This run uses the ASAP7 PDK with modified .lib files. The gates' delay, capacitance and power values were changed, so the results differ from those of the original ASAP7. The other PDK files (.lef, .gds, wire RC) are unchanged.

`src/rtl/alu_pkg.sv`:
```
// Shared ALU definitions: control codes, alu_op encodings, R-type funct values
// and the immediate-extension rule used at the execute-entry register.
package alu_pkg;

  localparam logic [3:0] ALU_AND = 4'b0000;
  localparam logic [3:0] ALU_OR  = 4'b0001;
  localparam logic [3:0] ALU_ADD = 4'b0010;
  localparam logic [3:0] ALU_SUB = 4'b0110;
  localparam logic [3:0] ALU_SLT = 4'b0111;
  localparam logic [3:0] ALU_NOR = 4'b1100;

  typedef enum logic [1:0] {
    ALU_OP_ADD   = 2'b00,
    ALU_OP_SUB   = 2'b01,
    ALU_OP_RTYPE = 2'b10,
    ALU_OP_ORI   = 2'b11
  } alu_op_e;

  localparam logic [5:0] FUNCT_ADD = 6'b100000;
  localparam logic [5:0] FUNCT_SUB = 6'b100010;
  localparam logic [5:0] FUNCT_AND = 6'b100100;
  localparam logic [5:0] FUNCT_OR  = 6'b100101;
  localparam logic [5:0] FUNCT_NOR = 6'b100111;
  localparam logic [5:0] FUNCT_SLT = 6'b101010;

  // OR-immediate is a logical op, so its immediate is zero-extended.
  function automatic logic [31:0] extend_imm(input logic [15:0] imm, input logic [1:0] op);
    logic [31:0] ext;
    if (op == ALU_OP_ORI) begin
      ext = {16'h0000, imm};
    end else begin
      ext = {{16{imm[15]}}, imm};
    end
    return ext;
  endfunction

endpackage

```
`src/rtl/alu_ctrl_decode.sv`:
```
// Combinational decode of alu_op/funct into the 4-bit ALU control code,
// flagging R-type function fields the ALU does not implement.
module alu_ctrl_decode
  import alu_pkg::*;
(
  input  logic [1:0] alu_op,
  input  logic [5:0] funct,
  output logic [3:0] alu_control,
  output logic       illegal
);

  // Main decode; unsupported funct yields AND code plus the illegal flag.
  always_comb begin
    alu_control = ALU_AND;
    illegal     = 1'b0;
    case (alu_op)
      ALU_OP_ADD: alu_control = ALU_ADD;
      ALU_OP_SUB: alu_control = ALU_SUB;
      ALU_OP_ORI: alu_control = ALU_OR;
      ALU_OP_RTYPE: begin
        case (funct)
          FUNCT_ADD: alu_control = ALU_ADD;
          FUNCT_SUB: alu_control = ALU_SUB;
          FUNCT_AND: alu_control = ALU_AND;
          FUNCT_OR:  alu_control = ALU_OR;
          FUNCT_NOR: alu_control = ALU_NOR;
          FUNCT_SLT: alu_control = ALU_SLT;
          default: begin
            alu_control = ALU_AND;
            illegal     = 1'b1;
          end
        endcase
      end
      default: begin
        alu_control = ALU_AND;
        illegal     = 1'b0;
      end
    endcase
  end

endmodule

```
`src/rtl/id_ex_stage.sv`:
```
// ID/EX pipeline register: forwards operands at capture, refreshes held
// operands from MEM/WB while stalled, and presents registered ALU inputs.
module id_ex_stage
  import alu_pkg::*;
#(
  parameter int DATA_W = 32
) (
  input  logic              clk,
  input  logic              rst,
  input  logic              in_valid,
  output logic              in_ready,
  input  logic [DATA_W-1:0] rs_data,
  input  logic [DATA_W-1:0] rt_data,
  input  logic [4:0]        rs_addr,
  input  logic [4:0]        rt_addr,
  input  logic [4:0]        rd_addr,
  input  logic [15:0]       imm16,
  input  logic [1:0]        alu_op,
  input  logic [5:0]        funct,
  input  logic              alu_src,
  input  logic              flush,
  input  logic              exmem_wen,
  input  logic [4:0]        exmem_waddr,
  input  logic [DATA_W-1:0] exmem_wdata,
  input  logic              memwb_wen,
  input  logic [4:0]        memwb_waddr,
  input  logic [DATA_W-1:0] memwb_wdata,
  output logic              out_valid,
  input  logic              out_ready,
  output logic [DATA_W-1:0] alu_a,
  output logic [DATA_W-1:0] alu_b,
  output logic [3:0]        alu_control,
  output logic [4:0]        out_rd,
  output logic              out_illegal
);

  logic              valid_q, valid_d;
  logic [DATA_W-1:0] rs_val_q, rs_val_d, rt_val_q, rt_val_d, imm_q, imm_d;
  logic [4:0]        rs_addr_q, rs_addr_d, rt_addr_q, rt_addr_d, rd_q, rd_d;
  logic              src_q, src_d, illegal_q, illegal_d;
  logic [3:0]        ctrl_q, ctrl_d;
  logic [3:0]        dec_ctrl;
  logic              dec_illegal, capture;
  logic [DATA_W-1:0] rs_fwd, rt_fwd;

  alu_ctrl_decode u_dec (
    .alu_op      (alu_op),
    .funct       (funct),
    .alu_control (dec_ctrl),
    .illegal     (dec_illegal)
  );

  // Handshake, capture-time forwarding (EX/MEM beats MEM/WB) and next state.
  always_comb begin
    in_ready = !flush && (!valid_q || out_ready);
    capture  = in_valid && in_ready;

    if (exmem_wen && (exmem_waddr == rs_addr) && (rs_addr != 5'd0)) begin
      rs_fwd = exmem_wdata;
    end else if (memwb_wen && (memwb_waddr == rs_addr) && (rs_addr != 5'd0)) begin
      rs_fwd = memwb_wdata;
    end else begin
      rs_fwd = rs_data;
    end
    if (exmem_wen && (exmem_waddr == rt_addr) && (rt_addr != 5'd0)) begin
      rt_fwd = exmem_wdata;
    end else if (memwb_wen && (memwb_waddr == rt_addr) && (rt_addr != 5'd0)) begin
      rt_fwd = memwb_wdata;
    end else begin
      rt_fwd = rt_data;
    end

    valid_d   = valid_q;
    rs_val_d  = rs_val_q;
    rt_val_d  = rt_val_q;
    imm_d     = imm_q;
    rs_addr_d = rs_addr_q;
    rt_addr_d = rt_addr_q;
    rd_d      = rd_q;
    src_d     = src_q;
    illegal_d = illegal_q;
    ctrl_d    = ctrl_q;

    if (flush) begin
      valid_d = 1'b0;
    end else if (capture) begin
      valid_d   = 1'b1;
      rs_val_d  = rs_fwd;
      rt_val_d  = rt_fwd;
      imm_d     = extend_imm(imm16, alu_op);
      rs_addr_d = rs_addr;
      rt_addr_d = rt_addr;
      rd_d      = rd_addr;
      src_d     = alu_src;
      illegal_d = dec_illegal;
      ctrl_d    = dec_ctrl;
    end else if (valid_q && out_ready) begin
      valid_d = 1'b0;
    end else if (valid_q) begin
      // Stalled: keep the held operands current with MEM/WB writebacks.
      if (memwb_wen && (memwb_waddr == rs_addr_q) && (rs_addr_q != 5'd0)) begin
        rs_val_d = memwb_wdata;
      end else begin
        rs_val_d = rs_val_q;
      end
      if (memwb_wen && (memwb_waddr == rt_addr_q) && (rt_addr_q != 5'd0)) begin
        rt_val_d = memwb_wdata;
      end else begin
        rt_val_d = rt_val_q;
      end
    end else begin
      valid_d = 1'b0;
    end
  end

  // State register with synchronous reset.
  always_ff @(posedge clk) begin
    if (rst) begin
      valid_q   <= 1'b0;
      rs_val_q  <= '0;
      rt_val_q  <= '0;
      imm_q     <= '0;
      rs_addr_q <= 5'd0;
      rt_addr_q <= 5'd0;
      rd_q      <= 5'd0;
      src_q     <= 1'b0;
      illegal_q <= 1'b0;
      ctrl_q    <= 4'd0;
    end else begin
      valid_q   <= valid_d;
      rs_val_q  <= rs_val_d;
      rt_val_q  <= rt_val_d;
      imm_q     <= imm_d;
      rs_addr_q <= rs_addr_d;
      rt_addr_q <= rt_addr_d;
      rd_q      <= rd_d;
      src_q     <= src_d;
      illegal_q <= illegal_d;
      ctrl_q    <= ctrl_d;
    end
  end

  assign out_valid   = valid_q;
  assign alu_a       = rs_val_q;
  assign alu_b       = src_q ? imm_q : rt_val_q;
  assign alu_control = ctrl_q;
  assign out_rd      = rd_q;
  assign out_illegal = illegal_q;

endmodule

```
`config.mk`:
```
export PLATFORM = asap7
export DESIGN_NAME = id_ex_stage
export DESIGN_NICKNAME = d
export VERILOG_FILES = /design/src/rtl/alu_pkg.sv /design/src/rtl/alu_ctrl_decode.sv /design/src/rtl/id_ex_stage.sv
export SDC_FILE = /design/constraint.sdc
export NUM_CORES = 1
export LEC_CHECK = 0
export BUFFER_PORTS_ARGS = -buffer_cell BUFx2_ASAP7_75t_R
export CORE_ASPECT_RATIO = 0.75
export CORE_MARGIN = 0.5
export CORE_UTILIZATION = 54
export CORNER = TC
export DETAILED_ROUTE_END_ITERATION = 10
export MAX_ROUTING_LAYER = M5
export PLACE_DENSITY = 0.83
export SYNTH_ARGS = -nofsm -noshare
export SYNTH_HDL_FRONTEND = slang
export SYNTH_SLANG_ARGS = --single-unit
export TC_NLDM_LIB_FILES = /design/modified/asap7sc7p5t_AO_RVT_TT_nldm_211120.lib /design/modified/asap7sc7p5t_INVBUF_RVT_TT_nldm_220122.lib /design/modified/asap7sc7p5t_OA_RVT_TT_nldm_211120.lib /design/modified/asap7sc7p5t_SIMPLE_RVT_TT_nldm_211120.lib /design/modified/asap7sc7p5t_SEQ_RVT_TT_nldm_220123.lib
```
`constraint.sdc`:
```
# times in ps, capacitances in fF
create_clock -name clk -period 560 [get_ports clk]
set_input_delay 28 -clock clk [delete_from_list [all_inputs] [get_ports clk]]
set_output_delay 28 -clock clk [all_outputs]
set_load 1 [all_outputs]
```
`asap7_excerpts/config.mk`:
```
# Some lines of asap7/config.mk
# A value set with ?= is a default, which the design's own settings replace.
export DONT_USE_CELLS          = *x1p*_ASAP7* *xp*_ASAP7*
export DONT_USE_CELLS          += SDF* ICG*
export MIN_ROUTING_LAYER       ?= M2
export MIN_CLK_ROUTING_LAYER   ?= M4
export MAX_ROUTING_LAYER       ?= M7
```
`asap7_excerpts/tech.lef`:
```
# Some lines of asap7/lef/asap7_tech_1x_201209.lef
LAYER M1
  TYPE ROUTING ;
  DIRECTION VERTICAL ;
  PITCH 0.036 ;
  WIDTH 0.018 ;
END M1
LAYER M2
  TYPE ROUTING ;
  DIRECTION HORIZONTAL ;
  WIDTH 0.018 ;
  PITCH 0.045 0.036 ;
END M2
LAYER M3
  TYPE ROUTING ;
  DIRECTION VERTICAL ;
  PITCH 0.036 ;
  WIDTH 0.018 ;
END M3
LAYER M4
  TYPE ROUTING ;
  DIRECTION HORIZONTAL ;
  PITCH 0.048 ;
  WIDTH 0.024 ;
END M4
LAYER M5
  TYPE ROUTING ;
  DIRECTION VERTICAL ;
  PITCH 0.048 ;
  WIDTH 0.024 ;
END M5
LAYER M6
  TYPE ROUTING ;
  DIRECTION HORIZONTAL ;
  PITCH 0.064 ;
  WIDTH 0.032 ;
END M6
LAYER M7
  TYPE ROUTING ;
  DIRECTION VERTICAL ;
  PITCH 0.064 ;
  WIDTH 0.032 ;
  TYPE ROUTING ;
  DIRECTION VERTICAL ;
END M7
# Some lines of asap7/lef/asap7sc7p5t_28_R_1x_220121a.lef
SITE asap7sc7p5t
  CLASS CORE ;
  SIZE 0.054 BY 0.270 ;
END asap7sc7p5t
```
`asap7_excerpts/setRC.tcl`:
```
# Some lines of asap7/setRC.tcl
# Resistance in kohm and capacitance in fF, per um of wire. Final timing uses extracted values instead.
set_layer_rc -layer M2 -resistance 4.62311E-02 -capacitance 1.84542E-01
set_layer_rc -layer M3 -resistance 3.63251E-02 -capacitance 1.53955E-01
set_layer_rc -layer M4 -resistance 2.03083E-02 -capacitance 1.89434E-01
set_layer_rc -layer M5 -resistance 1.93005E-02 -capacitance 1.71593E-01
set_layer_rc -layer M6 -resistance 1.18619E-02 -capacitance 1.76146E-01
set_layer_rc -layer M7 -resistance 1.25311E-02 -capacitance 1.47030E-01
set_wire_rc -signal -resistance 3.23151E-02 -capacitance 1.73323E-01
set_wire_rc -clock -resistance 5.13971E-02 -capacitance 1.44549E-01
```
`asap7_excerpts/modified/cells.lib`:
```
/* modified .lib (not the original values) */
/* Excerpt of the modified library that the flow read. Cells: for some kinds of gate, the type with
   the most total area after synthesis of run 1. It also covers part of the worst setup path after
   layout of run 1. Delay tables are given for some arcs of that path, cut to the rows and columns
   near its slews and loads. Where several tables fit an arc's edges, the slowest sets its delay;
   tables that set no delay on this path are left out. Further tables are examples, with their first
   few index points only. All files have the units and conditions of the first. Other cells,
   attributes and tables are omitted. */
/* /design/modified/asap7sc7p5t_AO_RVT_TT_nldm_211120.lib (modified) */
library (asap7sc7p5t_AO_RVT_TT_nldm_211120) {
  delay_model : table_lookup;
  capacitive_load_unit (1,ff);
  leakage_power_unit : "1pW";
  time_unit : "1ps";
  voltage_unit : "1V";
  input_threshold_pct_fall : 50;
  input_threshold_pct_rise : 50;
  nom_voltage : 0.7;
  output_threshold_pct_fall : 50;
  output_threshold_pct_rise : 50;
  slew_lower_threshold_pct_fall : 10;
  slew_lower_threshold_pct_rise : 10;
  slew_upper_threshold_pct_fall : 90;
  slew_upper_threshold_pct_rise : 90;
  lu_table_template (delay_template_7x7_x1) {
    variable_1 : input_net_transition;
    variable_2 : total_output_net_capacitance;
  }
  power_lut_template (power_template_7x7_x1) {
    variable_1 : input_transition_time;
    variable_2 : total_output_net_capacitance;
  }
  cell (AO21x1_ASAP7_75t_R) {
    area : 0.08748;
    leakage_power () {
      value : 82.5064;
    }
    pin (Y) {
      direction : output;
      function : "(A1 * A2) + (B)";
      max_capacitance : 46.08;
      internal_power () {
        related_pin : "B";
        when : "(!A1 * !A2)";
        rise_power (power_template_7x7_x1) {
          index_1 ("5, 10");
          index_2 ("0.72, 1.44");
          values ( \
            "0.0636754, 0.0662294", \
            "0.0610546, 0.0634643" \
          );
        }
      }
    }
    pin (A1) {
      direction : input;
      capacitance : 0.589387;
      rise_capacitance : 0.589387;
      fall_capacitance : 0.580328;
    }
    pin (A2) {
      direction : input;
      capacitance : 0.604221;
      rise_capacitance : 0.604221;
      fall_capacitance : 0.603787;
    }
    pin (B) {
      direction : input;
      capacitance : 0.604981;
      rise_capacitance : 0.598381;
      fall_capacitance : 0.604981;
    }
  }
  cell (AO21x2_ASAP7_75t_R) {
    area : 0.10206;
    pin (Y) {
      direction : output;
      function : "(A1 * A2) + (B)";
      max_capacitance : 92.16;
      timing () {
        related_pin : "A2";
        timing_sense : positive_unate;
        timing_type : combinational;
        cell_fall (delay_template_7x7_x1) {
          index_1 ("10, 20");
          index_2 ("1.44, 2.88");
          values ( \
            "34.4397, 39.2304", \
            "38.6436, 43.4171" \
          );
        }
      }
    }
    pin (A1) {
      direction : input;
      capacitance : 0.589719;
      rise_capacitance : 0.589719;
      fall_capacitance : 0.581692;
    }
    pin (A2) {
      direction : input;
      capacitance : 0.606108;
      rise_capacitance : 0.606108;
      fall_capacitance : 0.605682;
    }
    pin (B) {
      direction : input;
      capacitance : 0.606793;
      rise_capacitance : 0.599118;
      fall_capacitance : 0.606793;
    }
  }
}
/* /design/modified/asap7sc7p5t_INVBUF_RVT_TT_nldm_220122.lib (modified) */
library (asap7sc7p5t_INVBUF_RVT_TT_nldm_211120) {
  lu_table_template (delay_template_7x7_x1) {
    variable_1 : input_net_transition;
    variable_2 : total_output_net_capacitance;
  }
  cell (BUFx2_ASAP7_75t_R) {
    area : 0.0729;
    leakage_power () {
      value : 65.4845;
    }
    pin (Y) {
      direction : output;
      function : "A";
      max_capacitance : 92.16;
      timing () {
        related_pin : "A";
        timing_sense : positive_unate;
        timing_type : combinational;
        cell_rise (delay_template_7x7_x1) {
          index_1 ("10, 20, 40");
          index_2 ("1.44, 2.88");
          values ( \
            "27.4604, 32.2238", \
            "32.2012, 36.9967", \
            "40.0622, 45.008" \
          );
        }
      }
    }
    pin (A) {
      direction : input;
      capacitance : 0.641135;
      rise_capacitance : 0.641135;
      fall_capacitance : 0.641076;
    }
  }
  cell (INVx1_ASAP7_75t_R) {
    area : 0.04374;
    leakage_power () {
      value : 23.0215;
    }
    pin (Y) {
      direction : output;
      function : "!A";
      max_capacitance : 46.08;
      timing () {
        related_pin : "A";
        timing_sense : negative_unate;
        timing_type : combinational;
        cell_rise (delay_template_7x7_x1) {
          index_1 ("5, 10");
          index_2 ("0.72, 1.44");
          values ( \
            "6.28551, 8.95554", \
            "7.91642, 10.5705" \
          );
        }
      }
    }
    pin (A) {
      direction : input;
      capacitance : 0.607529;
      rise_capacitance : 0.607529;
      fall_capacitance : 0.607254;
    }
  }
}
/* /design/modified/asap7sc7p5t_OA_RVT_TT_nldm_211120.lib (modified) */
library (asap7sc7p5t_OA_RVT_TT_nldm_211120) {
  lu_table_template (delay_template_7x7_x1) {
    variable_1 : input_net_transition;
    variable_2 : total_output_net_capacitance;
  }
  power_lut_template (power_template_7x7_x1) {
    variable_1 : input_transition_time;
    variable_2 : total_output_net_capacitance;
  }
  cell (OA211x2_ASAP7_75t_R) {
    area : 0.11664;
    pin (Y) {
      direction : output;
      function : "(A1 * B * C) + (A2 * B * C)";
      max_capacitance : 92.16;
      timing () {
        related_pin : "B";
        timing_sense : positive_unate;
        timing_type : combinational;
        when : "(A1 * !A2 * C)";
        cell_rise (delay_template_7x7_x1) {
          index_1 ("40, 80, 160");
          index_2 ("1.44, 2.88, 5.76");
          values ( \
            "38.45, 42.8794, 50.4604", \
            "45.6998, 50.3537, 58.0434", \
            "55.8501, 60.7138, 68.5573" \
          );
        }
      }
    }
    pin (A1) {
      direction : input;
      capacitance : 0.649162;
      rise_capacitance : 0.642554;
      fall_capacitance : 0.649162;
    }
    pin (A2) {
      direction : input;
      capacitance : 0.687488;
      rise_capacitance : 0.687146;
      fall_capacitance : 0.687488;
    }
    pin (B) {
      direction : input;
      capacitance : 0.52377;
      rise_capacitance : 0.52377;
      fall_capacitance : 0.51544;
    }
    pin (C) {
      direction : input;
      capacitance : 0.537924;
      rise_capacitance : 0.537924;
      fall_capacitance : 0.526488;
    }
  }
  cell (OA21x2_ASAP7_75t_R) {
    area : 0.10206;
    leakage_power () {
      value : 122.697;
    }
    pin (Y) {
      direction : output;
      function : "(A1 * B) + (A2 * B)";
      max_capacitance : 92.16;
      internal_power () {
        related_pin : "B";
        when : "(!A1 * A2)";
        rise_power (power_template_7x7_x1) {
          index_1 ("5, 10, 20");
          index_2 ("1.44, 2.88, 5.76");
          values ( \
            "0.106412, 0.111554, 0.116771", \
            "0.104143, 0.109131, 0.114481", \
            "0.10158, 0.103888, 0.1097" \
          );
        }
      }
    }
    pin (A1) {
      direction : input;
      capacitance : 0.73773;
      rise_capacitance : 0.727703;
      fall_capacitance : 0.73773;
    }
    pin (A2) {
      direction : input;
      capacitance : 0.777905;
      rise_capacitance : 0.776619;
      fall_capacitance : 0.777905;
    }
    pin (B) {
      direction : input;
      capacitance : 0.76163;
      rise_capacitance : 0.76163;
      fall_capacitance : 0.751598;
    }
  }
}
/* /design/modified/asap7sc7p5t_SIMPLE_RVT_TT_nldm_211120.lib (modified) */
library (asap7sc7p5t_SIMPLE_RVT_TT_nldm_211120) {
  lu_table_template (delay_template_7x7_x1) {
    variable_1 : input_net_transition;
    variable_2 : total_output_net_capacitance;
  }
  cell (AND3x1_ASAP7_75t_R) {
    area : 0.08748;
    leakage_power () {
      value : 47.3572;
    }
    pin (Y) {
      direction : output;
      function : "(A * B * C)";
      max_capacitance : 46.08;
      timing () {
        related_pin : "A";
        timing_sense : positive_unate;
        timing_type : combinational;
        cell_rise (delay_template_7x7_x1) {
          index_1 ("5, 10");
          index_2 ("0.72, 1.44, 2.88");
          values ( \
            "19.2748, 22.6033, 28.2957", \
            "20.4151, 23.7853, 29.4122" \
          );
        }
      }
    }
    pin (A) {
      direction : input;
      capacitance : 0.813862;
      rise_capacitance : 0.812961;
      fall_capacitance : 0.813862;
    }
    pin (B) {
      direction : input;
      capacitance : 0.763161;
      rise_capacitance : 0.763161;
      fall_capacitance : 0.746719;
    }
    pin (C) {
      direction : input;
      capacitance : 0.76216;
      rise_capacitance : 0.76216;
      fall_capacitance : 0.744202;
    }
  }
  cell (NAND2x1_ASAP7_75t_R) {
    area : 0.08748;
    leakage_power () {
      value : 38.3189;
    }
    pin (Y) {
      direction : output;
      function : "(!A) + (!B)";
      max_capacitance : 46.08;
      timing () {
        related_pin : "B";
        timing_sense : negative_unate;
        timing_type : combinational;
        cell_rise (delay_template_7x7_x1) {
          index_1 ("80, 160, 320");
          index_2 ("0.72, 1.44");
          values ( \
            "40.8181, 51.8771", \
            "56.6086, 71.4725", \
            "80.3115, 99.6573" \
          );
        }
      }
    }
    pin (A) {
      direction : input;
      capacitance : 1.04959;
      rise_capacitance : 1.04959;
      fall_capacitance : 1.01121;
    }
    pin (B) {
      direction : input;
      capacitance : 1.04975;
      rise_capacitance : 1.04817;
      fall_capacitance : 1.04975;
    }
  }
  cell (NOR2x1_ASAP7_75t_R) {
    area : 0.08748;
    leakage_power () {
      value : 64.009;
    }
    pin (Y) {
      direction : output;
      function : "(!A * !B)";
      max_capacitance : 46.08;
      timing () {
        related_pin : "A";
        timing_sense : negative_unate;
        timing_type : combinational;
        cell_rise (delay_template_7x7_x1) {
          index_1 ("5, 10, 20");
          index_2 ("0.72, 1.44");
          values ( \
            "9.59102, 12.4904", \
            "11.1448, 14.0671", \
            "13.6119, 16.8636" \
          );
        }
      }
    }
    pin (A) {
      direction : input;
      capacitance : 1.17159;
      rise_capacitance : 1.12758;
      fall_capacitance : 1.17159;
    }
    pin (B) {
      direction : input;
      capacitance : 1.1901;
      rise_capacitance : 1.1901;
      fall_capacitance : 1.18721;
    }
  }
  cell (OR3x1_ASAP7_75t_R) {
    area : 0.08748;
    leakage_power () {
      value : 66.187;
    }
    pin (Y) {
      direction : output;
      function : "(A) + (B) + (C)";
      max_capacitance : 46.08;
      timing () {
        related_pin : "C";
        timing_sense : positive_unate;
        timing_type : combinational;
        cell_fall (delay_template_7x7_x1) {
          index_1 ("10, 20");
          index_2 ("0.72, 1.44");
          values ( \
            "29.3647, 32.9975", \
            "31.4741, 35.1018" \
          );
        }
      }
    }
    pin (A) {
      direction : input;
      capacitance : 0.67432;
      rise_capacitance : 0.67432;
      fall_capacitance : 0.67193;
    }
    pin (B) {
      direction : input;
      capacitance : 0.630491;
      rise_capacitance : 0.617587;
      fall_capacitance : 0.630491;
    }
    pin (C) {
      direction : input;
      capacitance : 0.630817;
      rise_capacitance : 0.616709;
      fall_capacitance : 0.630817;
    }
  }
  cell (XNOR2x2_ASAP7_75t_R) {
    area : 0.16038;
    leakage_power () {
      value : 193.96;
    }
    pin (Y) {
      direction : output;
      function : "(A * B) + (!A * !B)";
      max_capacitance : 92.16;
      timing () {
        related_pin : "A";
        timing_sense : negative_unate;
        timing_type : combinational;
        when : "!B";
        cell_fall (delay_template_7x7_x1) {
          index_1 ("40, 80");
          index_2 ("1.44, 2.88");
          values ( \
            "57.0244, 61.8035", \
            "65.6373, 70.3982" \
          );
        }
      }
    }
    pin (A) {
      direction : input;
      capacitance : 0.933749;
      rise_capacitance : 0.929657;
      fall_capacitance : 0.933749;
    }
    pin (B) {
      direction : input;
      capacitance : 0.902734;
      rise_capacitance : 0.902734;
      fall_capacitance : 0.802339;
    }
  }
}
/* /design/modified/asap7sc7p5t_SEQ_RVT_TT_nldm_220123.lib (modified) */
library (asap7sc7p5t_SEQ_RVT_TT_nldm_220123) {
  lu_table_template (delay_template_7x7) {
    variable_1 : input_net_transition;
    variable_2 : total_output_net_capacitance;
  }
  power_lut_template (passive_power_template_7x1) {
    variable_1 : input_transition_time;
  }
  cell (DFFHQNx1_ASAP7_75t_R) {
    area : 0.2916;
    leakage_power () {
      value : 190.682;
    }
    pin (QN) {
      direction : output;
      function : "IQN";
      max_capacitance : 46.08;
      timing () {
        related_pin : "CLK";
        timing_sense : non_unate;
        timing_type : rising_edge;
        cell_rise (delay_template_7x7) {
          index_1 ("40, 80");
          index_2 ("2.88, 5.76");
          values ( \
            "87.6191, 104.247", \
            "96.9102, 113.544" \
          );
        }
      }
    }
    pin (CLK) {
      direction : input;
      capacitance : 0.612409;
      rise_capacitance : 0.612062;
      fall_capacitance : 0.612409;
      internal_power () {
        when : "(!D * !QN)";
        fall_power (passive_power_template_7x1) {
          index_1 ("5, 10, 20");
          values ( \
            "0.430378, 0.427804, 0.423379" \
          );
        }
      }
    }
    pin (D) {
      direction : input;
      capacitance : 0.72088;
      rise_capacitance : 0.72088;
      fall_capacitance : 0.716861;
    }
    ff (IQN,IQNN) {
      clocked_on : "CLK";
      next_state : "!D";
    }
  }
}
```
The following results are with the modified .lib, not the original.
Cells and area after synthesis of run 1, for the excerpt's cell types
{"lib_cell": "DFFHQNx1", "count": 103, "total_area_um2": 30.035}
{"lib_cell": "OA21x2", "count": 197, "total_area_um2": 20.106}
{"lib_cell": "OA211x2", "count": 103, "total_area_um2": 12.014}
{"lib_cell": "AO21x1", "count": 134, "total_area_um2": 11.722}
{"lib_cell": "NAND2x1", "count": 96, "total_area_um2": 8.398}
{"lib_cell": "AND3x1", "count": 67, "total_area_um2": 5.861}
{"lib_cell": "BUFx2", "count": 74, "total_area_um2": 5.395}
{"lib_cell": "XNOR2x2", "count": 18, "total_area_um2": 2.887}
{"lib_cell": "INVx1", "count": 58, "total_area_um2": 2.537}
{"lib_cell": "OR3x1", "count": 14, "total_area_um2": 1.225}
{"lib_cell": "NOR2x1", "count": 5, "total_area_um2": 0.437}
{"lib_cell": "other types (19)", "count": 105, "total_area_um2": 12.247}
{"lib_cell": "total", "count": 974, "total_area_um2": 112.864}

Worst setup path after layout of run 1, arc by arc
With extracted wires. A load is pins plus wire; the timer also models wire resistance, so a delay can differ from the table's value at that load.
{"block": "layout_launch", "kind": "register -> register", "launch_clock_arrival_ps": 111.0}
{"lib_cell": "DFFHQNx1", "arc": "CLK -> QN", "edges": "rise -> rise", "input_wire_delay_ps": 0.0, "input_transition_ps": 53.4, "load_fF": 3.34, "arc_delay_ps": 93.2, "t_out_ps": 204.1}
{"lib_cell": "XNOR2x2", "arc": "A -> Y", "edges": "rise -> fall", "input_wire_delay_ps": 0.6, "input_transition_ps": 52.2, "load_fF": 0.84, "arc_delay_ps": 57.6, "t_out_ps": 262.3}
{"lib_cell": "OR3x1", "arc": "C -> Y", "edges": "fall -> fall", "input_wire_delay_ps": 0.1, "input_transition_ps": 13.6, "load_fF": 0.59, "arc_delay_ps": 29.5, "t_out_ps": 291.9}
{"lib_cell": "OR5x1", "arc": "B -> Y", "edges": "fall -> fall", "input_wire_delay_ps": 0.0, "input_transition_ps": 11.0, "load_fF": 1.01, "arc_delay_ps": 43.8, "t_out_ps": 335.7}
{"lib_cell": "AO21x2", "arc": "A2 -> Y", "edges": "fall -> fall", "input_wire_delay_ps": 0.1, "input_transition_ps": 18.4, "load_fF": 1.69, "arc_delay_ps": 38.7, "t_out_ps": 374.6}
{"lib_cell": "BUFx6f", "arc": "A -> Y", "edges": "fall -> fall", "input_wire_delay_ps": 0.2, "input_transition_ps": 18.2, "load_fF": 64.69, "arc_delay_ps": 63.1, "t_out_ps": 437.9}
{"lib_cell": "NAND2x1", "arc": "B -> Y", "edges": "fall -> rise", "input_wire_delay_ps": 33.9, "input_transition_ps": 164.9, "load_fF": 0.71, "arc_delay_ps": 57.1, "t_out_ps": 528.8}
{"lib_cell": "OA211x2", "arc": "B -> Y", "edges": "rise -> rise", "input_wire_delay_ps": 0.1, "input_transition_ps": 61.4, "load_fF": 0.81, "arc_delay_ps": 40.3, "t_out_ps": 569.2}
{"lib_cell": "BUFx2", "arc": "A -> Y", "edges": "rise -> rise", "input_wire_delay_ps": 0.1, "input_transition_ps": 15.9, "load_fF": 0.94, "arc_delay_ps": 28.6, "t_out_ps": 597.9}
{"block": "layout_path_end", "arrival_time_ps": 598.0, "required_time_ps": 656.1, "setup_slack_ps": 58.1}

The following results are with the modified .lib, not the original.
==> results of run 1 <==
==> routing by layer <==
metal,part of all wire [%],routed length (um)
M2,34,1150
M3,46,1530
M4,16,532
M5,3.8,127
M6,0,0
M7,0,0
==> how the worst min path moves through the flow <==
| stage | depth (start not counted) | start | endpoint | slack [ps] |
|---|---|---|---|---|
| 5_1_grt | 4 | out_ready | src_q | 0.3 |
| 4_1_cts | 4 | imm16[2] | imm_q[2] | 0.3 |
| 3_3_place_gp | 2 | rst | alu_control[3] | 68 |
| 2_1_floorplan | 1 | rst | alu_control[3] | 24 |
| 6_report | 4 | funct[5] | out_illegal | 4 |
| 3_5_place_dp | 2 | rst | alu_control[3] | 68 |
==> cells in the mapped netlist (all sizes together), types with 4 or more instances <==
master,instances
OAI22,4
NOR2,6
AO21,134
AND3,67
INV,58
BUF,96
OR3,14
NAND2,98
OA211,103
XNOR2,19
AOI21,32
DFFHQN,103
OA21,197
AND2,24
==> cell type report <==
type	instances	area, um^2
multi-input cells	717	72.4
fillers	1082	58.4
repair buffers	516	38.7
flip-flops and latches	103	30.0
well taps	92	2.68
inverters	58	2.55
clock buffers	11	1.15
clock inverters	5	0.656
==> state kept, by name (all words and copies together) (netlist names) <==
name	cells
out_rd	5
out_valid	1
src_q	1
rt_addr_q	5
out_illegal	1
alu_a	32
alu_control	4
rt_val_q	32
imm_q	17
rs_addr_q	5
==> through the flow <==
step                      std cells  hold slack, ps  setup slack, ps  power, mW
final                          1502            4.14             58.1      0.524
after global routing           1502           0.330             48.0      0.537
after CTS                      1497           0.269             74.0      0.519
after detailed placement       1252            67.7              109      0.381
after global placement         1252            67.9              120      0.379
after floorplan                 974            23.7              159      0.327
==> cells by family after synthesis <==
logic type      count (synthesis)  share of synthesized area (%)
flops                         103                           26.6
xor+xnor                       19                           2.71
simple gates                  220                           17.7
buf+inv                       154                           9.28
compound gates                478                           43.7
==> worst max-delay path, cell delays in order (launching register included) <==
cell,delay [ps]
DFFHQNx1,93
XNOR2x2,58
OR3x1,29
OR5x1,44
AO21x2,39
BUFx6f,63
NAND2x1,57
OA211x2,40
BUFx2,29
==> power groups by stage <==
stage | clock network (mW) | registers (mW) | logic [mW]
floorplan | 0 | 0.195 | 0.131
global placement | 0 | 0.197 | 0.182
detailed placement | 0 | 0.197 | 0.183
CTS | 0.122 | 0.190 | 0.206
global route | 0.128 | 0.191 | 0.218
finish | 0.124 | 0.190 | 0.210
==> out/results.tsv, run 1 <==
stage	metric	value	unit
pwr	swShare	43.1	%
timing	rsz0062_at_grt	no	
yosys	yosysUniqueCellTypes	30	
floorplan	core_area	207	um^2
grt	grt.m4_usage	4.93	%
pwr	p_per_area	3540	nW/um^2
yosys	synthCells	974	
grt	grt_usage	21.5	%
timing	slew_viol_final	0	
drt	vias	11500	
drt	first_pass_iters	4	
drt	initialDrtViolationCount	246	
drt	wire_per_inst	2.23	um
worst_setup_path	cp.required	656	ps
yosys	synth_area_leaders	DFFHQNx1, OA21x2, OA211x2, AO21x1, NAND2x1	
hold_path	hold_class	input pin to flop	
cts	htree_levels	3	
cts	post-cts-setup-buffers	0	
worst_setup_path	r2r_cells	8	
yosys	async_reset_ff_share	0	%
final_layout	layout.nets	1590	
final_layout	design_area	148	um^2
pwr	p_leak	85.7	nW
placed_design	placed_area	129	um^2
grt	grt_max_degree	123	
grt	gr-total-overflow	0	
cts	holdBufCountCts	229	
drt	wirelength	3350	um
placed_design	gp_congestion	0.621	
yosys	synth_top_area_share	26.6	%
timing	tightest_slew	260	ps
placed_design	hpwl	2170	um
yosys	ys_seq_area_share	26.6	%
cts	cts_root_buffer	BUFx4	
yosys	syn-cell-area	113	um^2
grt	grt_pass1_vias	10500	
final_layout	fin_util	71.7	%
cts	cts_num_sinks	103	
worst_setup_path	worst-r2r-setup-slack	58	ps
final_layout	layout-drive-gt1-share	62.7	%
worst_setup_path	startpoint	rs_addr_q[3]	
worst_setup_path	r2r_end	alu_a[3]	
worst_setup_path	critPathLaunchType	flop	
yosys	ys.flop_type	DFFHQNx1	
pwr	ir_worst_vdd	2.83	mV
timing	hold_viol_final	0	
timing	tns	0	ps
timing	relSlewSlack	18.6	%
drt	post_drt_via_cell_ratio	7.65	
final_layout	antenna-diode-count	0	
timing	period_share	89.6	%
yosys	synth-seq-cells	103	
outcome	status	completed	
yosys	avgSynthCellArea	0.116	um^2
cts	clock_path_buffers	2	
floorplan	row_count	46	
drt	post-route-drc-count	0	
grt	top_usage_layer	M2	
floorplan	ios	261	
grt	grt_pass1_wl	5130	um
cts	clkTransAtPathRegs	55	ps
worst_setup_path	endpoint_kind	flop	
timing	setup_viol	0	
yosys	synth_area_leader_cell	DFFHQNx1	
pwr	combPwrFrac	40.0	%
yosys	synth_nets	1159	
final_layout	final_cell_mix	BUFx2, OA21x2, AO21x1	
floorplan	die_w	17.7	um
cts	clk_latency	112	ps
cts	cts_buffers	9	
worst_setup_path	worstPathArrival	598	ps
drt	drt.antenna.violating_nets	0	
final_layout	final_common_cell	BUFx2	
worst_setup_path	crit_type	flop to flop	
grt	grt_util_m3	32.4	%
timing	fmax	1990	MHz
floorplan	die-area	239	um^2
floorplan	initial_core_util	54.6	%
floorplan	die_y	13.5	um
grt	grt.m2_usage	39.3	%
placed_design	portBuffers	260	
pwr	seq_power_share	36.3	%
worst_setup_path	regToRegStartpoint	rs_addr_q[3]	
cts	post_cts_resized	0	
yosys	yosysWarnings	1	
worst_setup_path	crit_fanout	64	
pwr	p_switching	0.226	mW
cts	cts_tree	built	
pwr	clockPowerShare	23.6	%
timing	finalCriticalPeriod	502	ps
worst_setup_path	critPathCapture	alu_a[3]	
pwr	internal_power	0.298	mW
run	maxCapViolations	0	
final_layout	area_delta_synth_final	31.3	%
timing	clock_skew	10.7	ps
(Power assumes the default switching activity.)
==> run 2, diff against run 1 <==
--- a/config.mk
+++ b/config.mk
@@ -13,6 +13,7 @@
 export DETAILED_ROUTE_END_ITERATION = 10
 export MAX_ROUTING_LAYER = M5
 export PLACE_DENSITY = 0.83
+export RECOVER_POWER = 25
 export SYNTH_ARGS = -nofsm -noshare
 export SYNTH_HDL_FRONTEND = slang
 export SYNTH_SLANG_ARGS = --single-unit
The following results are with the modified .lib, not the original.
==> run 2 against run 1 <==
Net effect:
- power about the same
- routed wire length about the same
- cell area about the same
- die area unchanged
- register-to-register slack about the same
- clock skew about the same
- first-iteration DRC count unchanged
- sequential share of layout area about the same
- setup slack got worse by 0.38 ps
- largest cell class unchanged
- highest routed layer unchanged
==> out/results.tsv, run 2 (synthesized netlist as in run 1, its figures left out) <==
stage	metric	value	unit	change
outcome	status	completed		unchanged
worst_setup_path	cp.required	656	ps	about the same
cts	cts_num_sinks	103		unchanged
floorplan	core_area	207	um^2	unchanged
drt	first_pass_iters	4		unchanged
worst_setup_path	r2r_end	alu_a[3]		unchanged
grt	grt_pass1_wl	5130	um	unchanged
worst_setup_path	regToRegStartpoint	rs_addr_q[3]		unchanged
drt	post_drt_via_cell_ratio	7.65		about the same
run	maxCapViolations	0		unchanged
drt	initialDrtViolationCount	246		unchanged
pwr	p_leak	85.7	nW	about the same
cts	clock_path_buffers	2		unchanged
worst_setup_path	worstPathArrival	598	ps	about the same
floorplan	initial_core_util	54.6	%	unchanged
floorplan	die_w	17.7	um	unchanged
worst_setup_path	endpoint_kind	flop		unchanged
pwr	ir_worst_vdd	2.83	mV	about the same
final_layout	antenna-diode-count	0		unchanged
timing	setup_viol	0		unchanged
timing	whs	4.15	ps	was 4.14 ps
timing	rsz0062_at_grt	no		unchanged
floorplan	die-area	239	um^2	unchanged
cts	clk_latency	112	ps	about the same
worst_setup_path	crit_fanout	64		unchanged
timing	fmax	1990	MHz	about the same
timing	tns	0	ps	unchanged
cts	post-cts-setup-buffers	0		unchanged
grt	grt_usage	21.5	%	unchanged
drt	wire_per_inst	2.23	um	about the same
placed_design	hpwl	2170	um	unchanged
final_layout	fin_util	71.7	%	about the same
placed_design	placed_area	129	um^2	unchanged
timing	hold_viol_final	0		unchanged
floorplan	die_y	13.5	um	unchanged
timing	relSlewSlack	18.6	%	unchanged
cts	cts_root_buffer	BUFx4		unchanged
drt	post-route-drc-count	0		unchanged
timing	tightest_slew	260	ps	unchanged
final_layout	layout-drive-gt1-share	62.6	%	was 62.7%
grt	grt_pass1_vias	10500		unchanged
worst_setup_path	crit_type	flop to flop		unchanged
timing	period_share	89.7	%	was 89.6%
placed_design	gp_congestion	0.621		unchanged
drt	wirelength	3350	um	about the same
drt	vias	11500		about the same
hold_path	holdPathEnd	out_illegal		unchanged
final_layout	design_area	148	um^2	about the same
timing	clock_skew	10.7	ps	about the same
final_layout	final_common_cell	BUFx2		unchanged
timing	slew_viol_final	0		unchanged
final_layout	final_cell_mix	BUFx2, OA21x2, AO21x1		unchanged
worst_setup_path	critPathLaunchType	flop		unchanged
hold_path	hold_class	input pin to flop		unchanged
final_layout	area_delta_synth_final	31.2	%	was 31.3%
grt	grt_max_degree	123		unchanged
drt	drt.antenna.violating_nets	0		unchanged
floorplan	row_count	46		unchanged
cts	clkTransAtPathRegs	55	ps	about the same
hold_path	hold_depth	4		unchanged
cts	cts_tree	built		unchanged
timing	finalCriticalPeriod	502	ps	about the same
worst_setup_path	r2r_cells	8		unchanged
pwr	p_per_area	3540	nW/um^2	about the same
final_layout	layout.nets	1590		unchanged
cts	htree_levels	3		unchanged
hold_path	hp-start	funct[5]		unchanged
placed_design	portBuffers	260		unchanged
floorplan	ios	261		unchanged
cts	cts_buffers	9		unchanged
worst_setup_path	worst-r2r-setup-slack	58	ps	about the same
grt	gr-total-overflow	0		unchanged
[run 2: cell types whose count changed in the layout (fill, tap and decap cells not counted)]
cell / delta
NOR2x2: -1
NOR2x1: +1
[run 2: worst max-delay path by stage]
stage                 start   endpoint  slack (ps)  cells past startpoint
2_1_floorplan  rs_addr_q[3]  alu_a[11]         159                      8
3_3_place_gp   rs_addr_q[3]  alu_a[28]         120                      7
3_5_place_dp   rs_addr_q[3]  alu_a[28]         109                      7
4_1_cts        rs_addr_q[3]  alu_a[28]          74                      8
5_1_grt        rs_addr_q[3]   alu_a[4]          48                      8
6_report       rs_addr_q[3]   alu_a[3]          58                      8
[run 2: final cells by class]
| class | instances | area [um^2] |
|---|---|---|
| multi-input cells | 717 | 72.3 |
| inverters | 58 | 2.55 |
| clock inverters | 5 | 0.656 |
| fillers | 1082 | 58.5 |
| flip-flops and latches | 103 | 30.0 |
| well taps | 92 | 2.68 |
| repair buffers | 516 | 38.7 |
| clock buffers | 11 | 1.15 |
[run 2: through the flow]
step	setup WS, ps	power, mW	std cells
6_report	57.7	0.524	1502
4_1_cts	74.0	0.519	1497
2_1_floorplan	159	0.327	974
5_1_grt	47.6	0.537	1502
3_5_place_dp	109	0.381	1252
3_3_place_gp	120	0.379	1252
[run 2: per-layer routing]
layer,vias to the layer above,global-route usage [%],routed length (um)
M7,-,-,0
M6,0,-,0
M5,0,3.98,127
M4,184,4.93,532
M3,1134,32.4,1530
M2,5850,39.3,1150
M1,4328,-,-
[run 2: where the power goes]
group,switching (mW),leakage [nW],total [mW],internal (mW)
combinational,0.117,65.5,0.210,0.0927
sequential,0.0136,19.3,0.190,0.177
clock,0.0953,0.883,0.124,0.0284
total,0.226,85.7,0.524,0.298
[run 2: timing repair]
item                                   4_1_cts  5_1_grt
gates resized for setup                      0        0
endpoints found under the hold margin      103        4
hold buffers                               229        5
[run 2: worst max-delay path, stage by stage, from the launching register on]
cell	delay, ps
DFFHQNx1	93
XNOR2x2	58
OR3x1	29
OR5x1	44
AO21x2	39
BUFx6f	63
NAND2x1	57
OA211x2	40
BUFx2	29
==> run 3, diff against run 2 <==
--- a/config.mk
+++ b/config.mk
@@ -5,14 +5,15 @@
 export SDC_FILE = /design/constraint.sdc
 export NUM_CORES = 1
 export LEC_CHECK = 0
+export ABC_AREA = 1
 export BUFFER_PORTS_ARGS = -buffer_cell BUFx2_ASAP7_75t_R
 export CORE_ASPECT_RATIO = 0.75
 export CORE_MARGIN = 0.5
-export CORE_UTILIZATION = 54
+export CORE_UTILIZATION = 56
 export CORNER = TC
 export DETAILED_ROUTE_END_ITERATION = 10
 export MAX_ROUTING_LAYER = M5
-export PLACE_DENSITY = 0.83
+export PLACE_DENSITY = 0.84
 export RECOVER_POWER = 25
 export SYNTH_ARGS = -nofsm -noshare
 export SYNTH_HDL_FRONTEND = slang
The following results are with the modified .lib, not the original.
==> run 3 against run 2 <==
Net effect:
- global-route usage increased by 1.3 points
- non-clock buffer count rose by 137
- cell area up 20%
- clock power barely moved
- largest cell class unchanged
- critical path type is now flop to primary output
- largest power group unchanged
- worst hold slack better by 1.5 ps
- highest routed layer unchanged
- sequential share of layout area is 3.4 points lower
- setup slack improved by 6.5 ps
- synthesized cell count increased by 27%
- power is 0.64% lower
==> out/results.tsv, run 3 <==
stage	metric	value	unit	change
final_layout	final_cell_mix	BUFx2, INVx1, AND3x1		was BUFx2, OA21x2, AO21x1
drt	wire_per_inst	2.10	um	was 2.23 um
worst_setup_path	crit_fanout	26		was 64
floorplan	die-area	268	um^2	was 239 um^2
timing	relSlewSlack	9.90	%	was 18.6%
yosys	synth-seq-cells	103		unchanged
placed_design	hpwl	2370	um	was 2170 um
yosys	synth_top_cells_by_count	INVx1, AND3x1, OAI21x1		was OA21x2, AO21x1, DFFHQNx1, OA211x2, NAND2x1
cts	clk_latency	111	ps	was 112 ps
floorplan	row_count	49		was 46
run	maxCapViolations	0		unchanged
cts	htree_levels	3		unchanged
cts	cts_root_buffer	BUFx4		unchanged
cts	holdBufCountCts	311		was 229
drt	drt.antenna.violating_nets	0		unchanged
cts	cts_num_sinks	103		unchanged
worst_setup_path	worst-r2r-setup-slack	77	ps	was 58 ps
worst_setup_path	regToRegStartpoint	out_valid		was rs_addr_q[3]
yosys	synthCells	1239		was 974
yosys	yosysWarnings	1		unchanged
timing	slew_viol_final	0		unchanged
worst_setup_path	r2r_end	alu_a[11]		was alu_a[3]
grt	grt_max_degree	85		was 123
yosys	ys_seq_area_share	22.7	%	was 26.6%
final_layout	area_delta_synth_final	34.2	%	was 31.2%
worst_setup_path	startpoint	out_valid		was rs_addr_q[3]
drt	post-route-drc-count	0		unchanged
yosys	ys.flop_type	DFFHQNx1		unchanged
floorplan	initial_core_util	56.6	%	was 54.6%
outcome	status	completed		unchanged
pwr	p_per_area	2930	nW/um^2	was 3540 nW/um^2
drt	first_pass_iters	4		unchanged
final_layout	antenna-diode-count	0		unchanged
yosys	avgSynthCellArea	0.107	um^2	was 0.116 um^2
grt	grt_usage	22.8	%	was 21.5%
pwr	p_total	0.520	mW	was 0.524 mW
worst_setup_path	critPathLaunchType	flop		unchanged
worst_setup_path	r2r_cells	9		was 8
yosys	synth_area_leaders	DFFHQNx1, OAI21x1, AND3x1, AOI21x1, NOR2x1		was DFFHQNx1, OA21x2, OA211x2, AO21x1, NAND2x1
cts	cts_tree	built		unchanged
cts	cts_buffers	9		unchanged
timing	tightest_slew	288	ps	was 260 ps
final_layout	layout-drive-gt1-share	47.8	%	was 62.6%
yosys	synth_top_area_share	22.7	%	was 26.6%
timing	tns	0	ps	unchanged
yosys	yosysUniqueCellTypes	25		was 30
placed_design	place_inst	1519		was 1252
drt	post_drt_via_cell_ratio	7.06		was 7.65
final_layout	design_area	177	um^2	was 148 um^2
cts	clock_path_buffers	2		unchanged
placed_design	placed_area	148	um^2	was 129 um^2
grt	gr-total-overflow	0		unchanged
floorplan	die_y	14.3	um	was 13.5 um
yosys	yosysMostFrequentCell	INVx1		was OA21x2
worst_setup_path	path_buf_inv	3		was 2
worst_setup_path	cp_slowest_cell	DFFHQNx1		unchanged
hold_path	hold_class	input pin to flop		unchanged
drt	initialDrtViolationCount	337		was 246
grt	grt_pass1_wl	6030	um	was 5130 um
cts	clkTransAtPathRegs	61	ps	was 55 ps
timing	hold_viol_final	0		unchanged
worst_setup_path	cp.depth	4		was 8
timing	rsz0062_at_grt	no		unchanged
worst_setup_path	endpoint_kind	primary output		was flop
worst_setup_path	critPathCapture	in_ready		was alu_a[3]
cts	post-cts-setup-buffers	0		unchanged
yosys	syn-cell-area	132	um^2	was 113 um^2
worst_setup_path	critPathTopFamily	buffers and inverters		was simple AND/OR/NAND/NOR gates
yosys	async_reset_ff_share	0	%	unchanged
drt	vias	13500		was 11500
floorplan	ios	261		unchanged
timing	whs	5.63	ps	was 4.15 ps
pwr	p_leak	97.4	nW	was 85.7 nW
yosys	synth_nets	1424		was 1159
worst_setup_path	crit_type	flop to primary output		was flop to flop
timing	setup_viol	0		unchanged
yosys	synth_area_leader_cell	DFFHQNx1		unchanged
final_layout	layout.nets	1990		was 1590
worst_setup_path	worstPathArrival	468	ps	was 598 ps
floorplan	die_w	18.7	um	was 17.7 um
timing	period_share	88.5	%	was 89.7%
cts	post_cts_resized	0		unchanged
timing	fmax	2020	MHz	was 1990 MHz
drt	wirelength	4000	um	was 3350 um
worst_setup_path	cp.required	532	ps	was 656 ps
floorplan	core_area	234	um^2	was 207 um^2
placed_design	gp_congestion	0.616		was 0.621
placed_design	portBuffers	260		unchanged
timing	finalCriticalPeriod	496	ps	was 502 ps
worst_setup_path	critPathMaxStageDelay	93	ps	about the same
pwr	ir_worst_vdd	1.43	mV	was 2.83 mV
worst_setup_path	path_cells	OAI21x1, INVx1, BUFx3, BUFx2		was XNOR2x2, OR3x1, OR5x1, AO21x2, BUFx6f, NAND2x1, OA211x2, BUFx2
final_layout	fin_cells	1908		was 1502
final_layout	final_common_cell	BUFx2		unchanged
grt	grt_pass1_vias	12400		was 10500
timing	clock_skew	9.28	ps	was 10.7 ps
## run 3: final cells by class
class	count	area [um^2]
multi-input combinational	817	84.1
fill	1076	56.2
timing repair buffer	653	48.7
sequential	103	30.0
inverter	221	9.74
tap	98	2.86
clock inverter	7	1.06
clock buffer	9	0.919
## run 3: kinds of logic (layout without fill, tap and decap cells)
group / count (synthesis) / count (layout) / share of synthesized area [%]
compound gates: 393 / 393 / 32.7
simple gates: 410 / 410 / 29.2
flops: 103 / 103 / 22.7
buf+inv: 319 / 890 / 13.7
xor+xnor: 14 / 14 / 1.70
## run 3: per-layer routing
layer  wire length [um]  global-route usage [%]  up-vias  share of wire [%]
M6                    0                       -        0                  0
M3                 1960                    36.0     1297                 49
M4                  633                    4.86      168                 16
M5                  115                    3.57        0                2.9
M1                    -                       -     5132                  -
M7                    0                       -        -                  0
M2                 1290                    40.4     6872                 32
## run 3: tightest hold or removal path, cell delays in order
cell and delay [ps]:
BUFx2 24, INVx1 11, AO21x1 25, AND2x2 19
AOI21x1 12, BUFx2 29
## run 3: worst min-delay path by stage
| stage | slack, ps | start | to | cells past startpoint |
|---|---|---|---|---|
| 3_5_place_dp | 60 | alu_src | src_q | 2 |
| 4_1_cts | -33 | rt_data[19] | rt_val_q[19] | 5 |
| 3_3_place_gp | 60 | alu_src | src_q | 2 |
| 6_report | 6 | memwb_wdata[17] | rt_val_q[17] | 6 |
| 2_1_floorplan | 39 | rd_addr[0] | out_rd[0] | 1 |
| 5_1_grt | 2 | memwb_wdata[17] | rt_val_q[17] | 6 |
## run 3: power by group
part           internal (mW)  switching [mW]  total [mW]
clock                 0.0261          0.0997       0.126
combinational         0.0779           0.136       0.214
sequential             0.173         0.00788       0.180
## run 3: through the flow
stage                     utilization, %  worst slack [ps]
after floorplan                        -               206
after global placement              63.4               151
after detailed placement            63.4               147
after CTS                           74.0              74.3
after global routing                75.9              50.7
final                               75.9              64.2
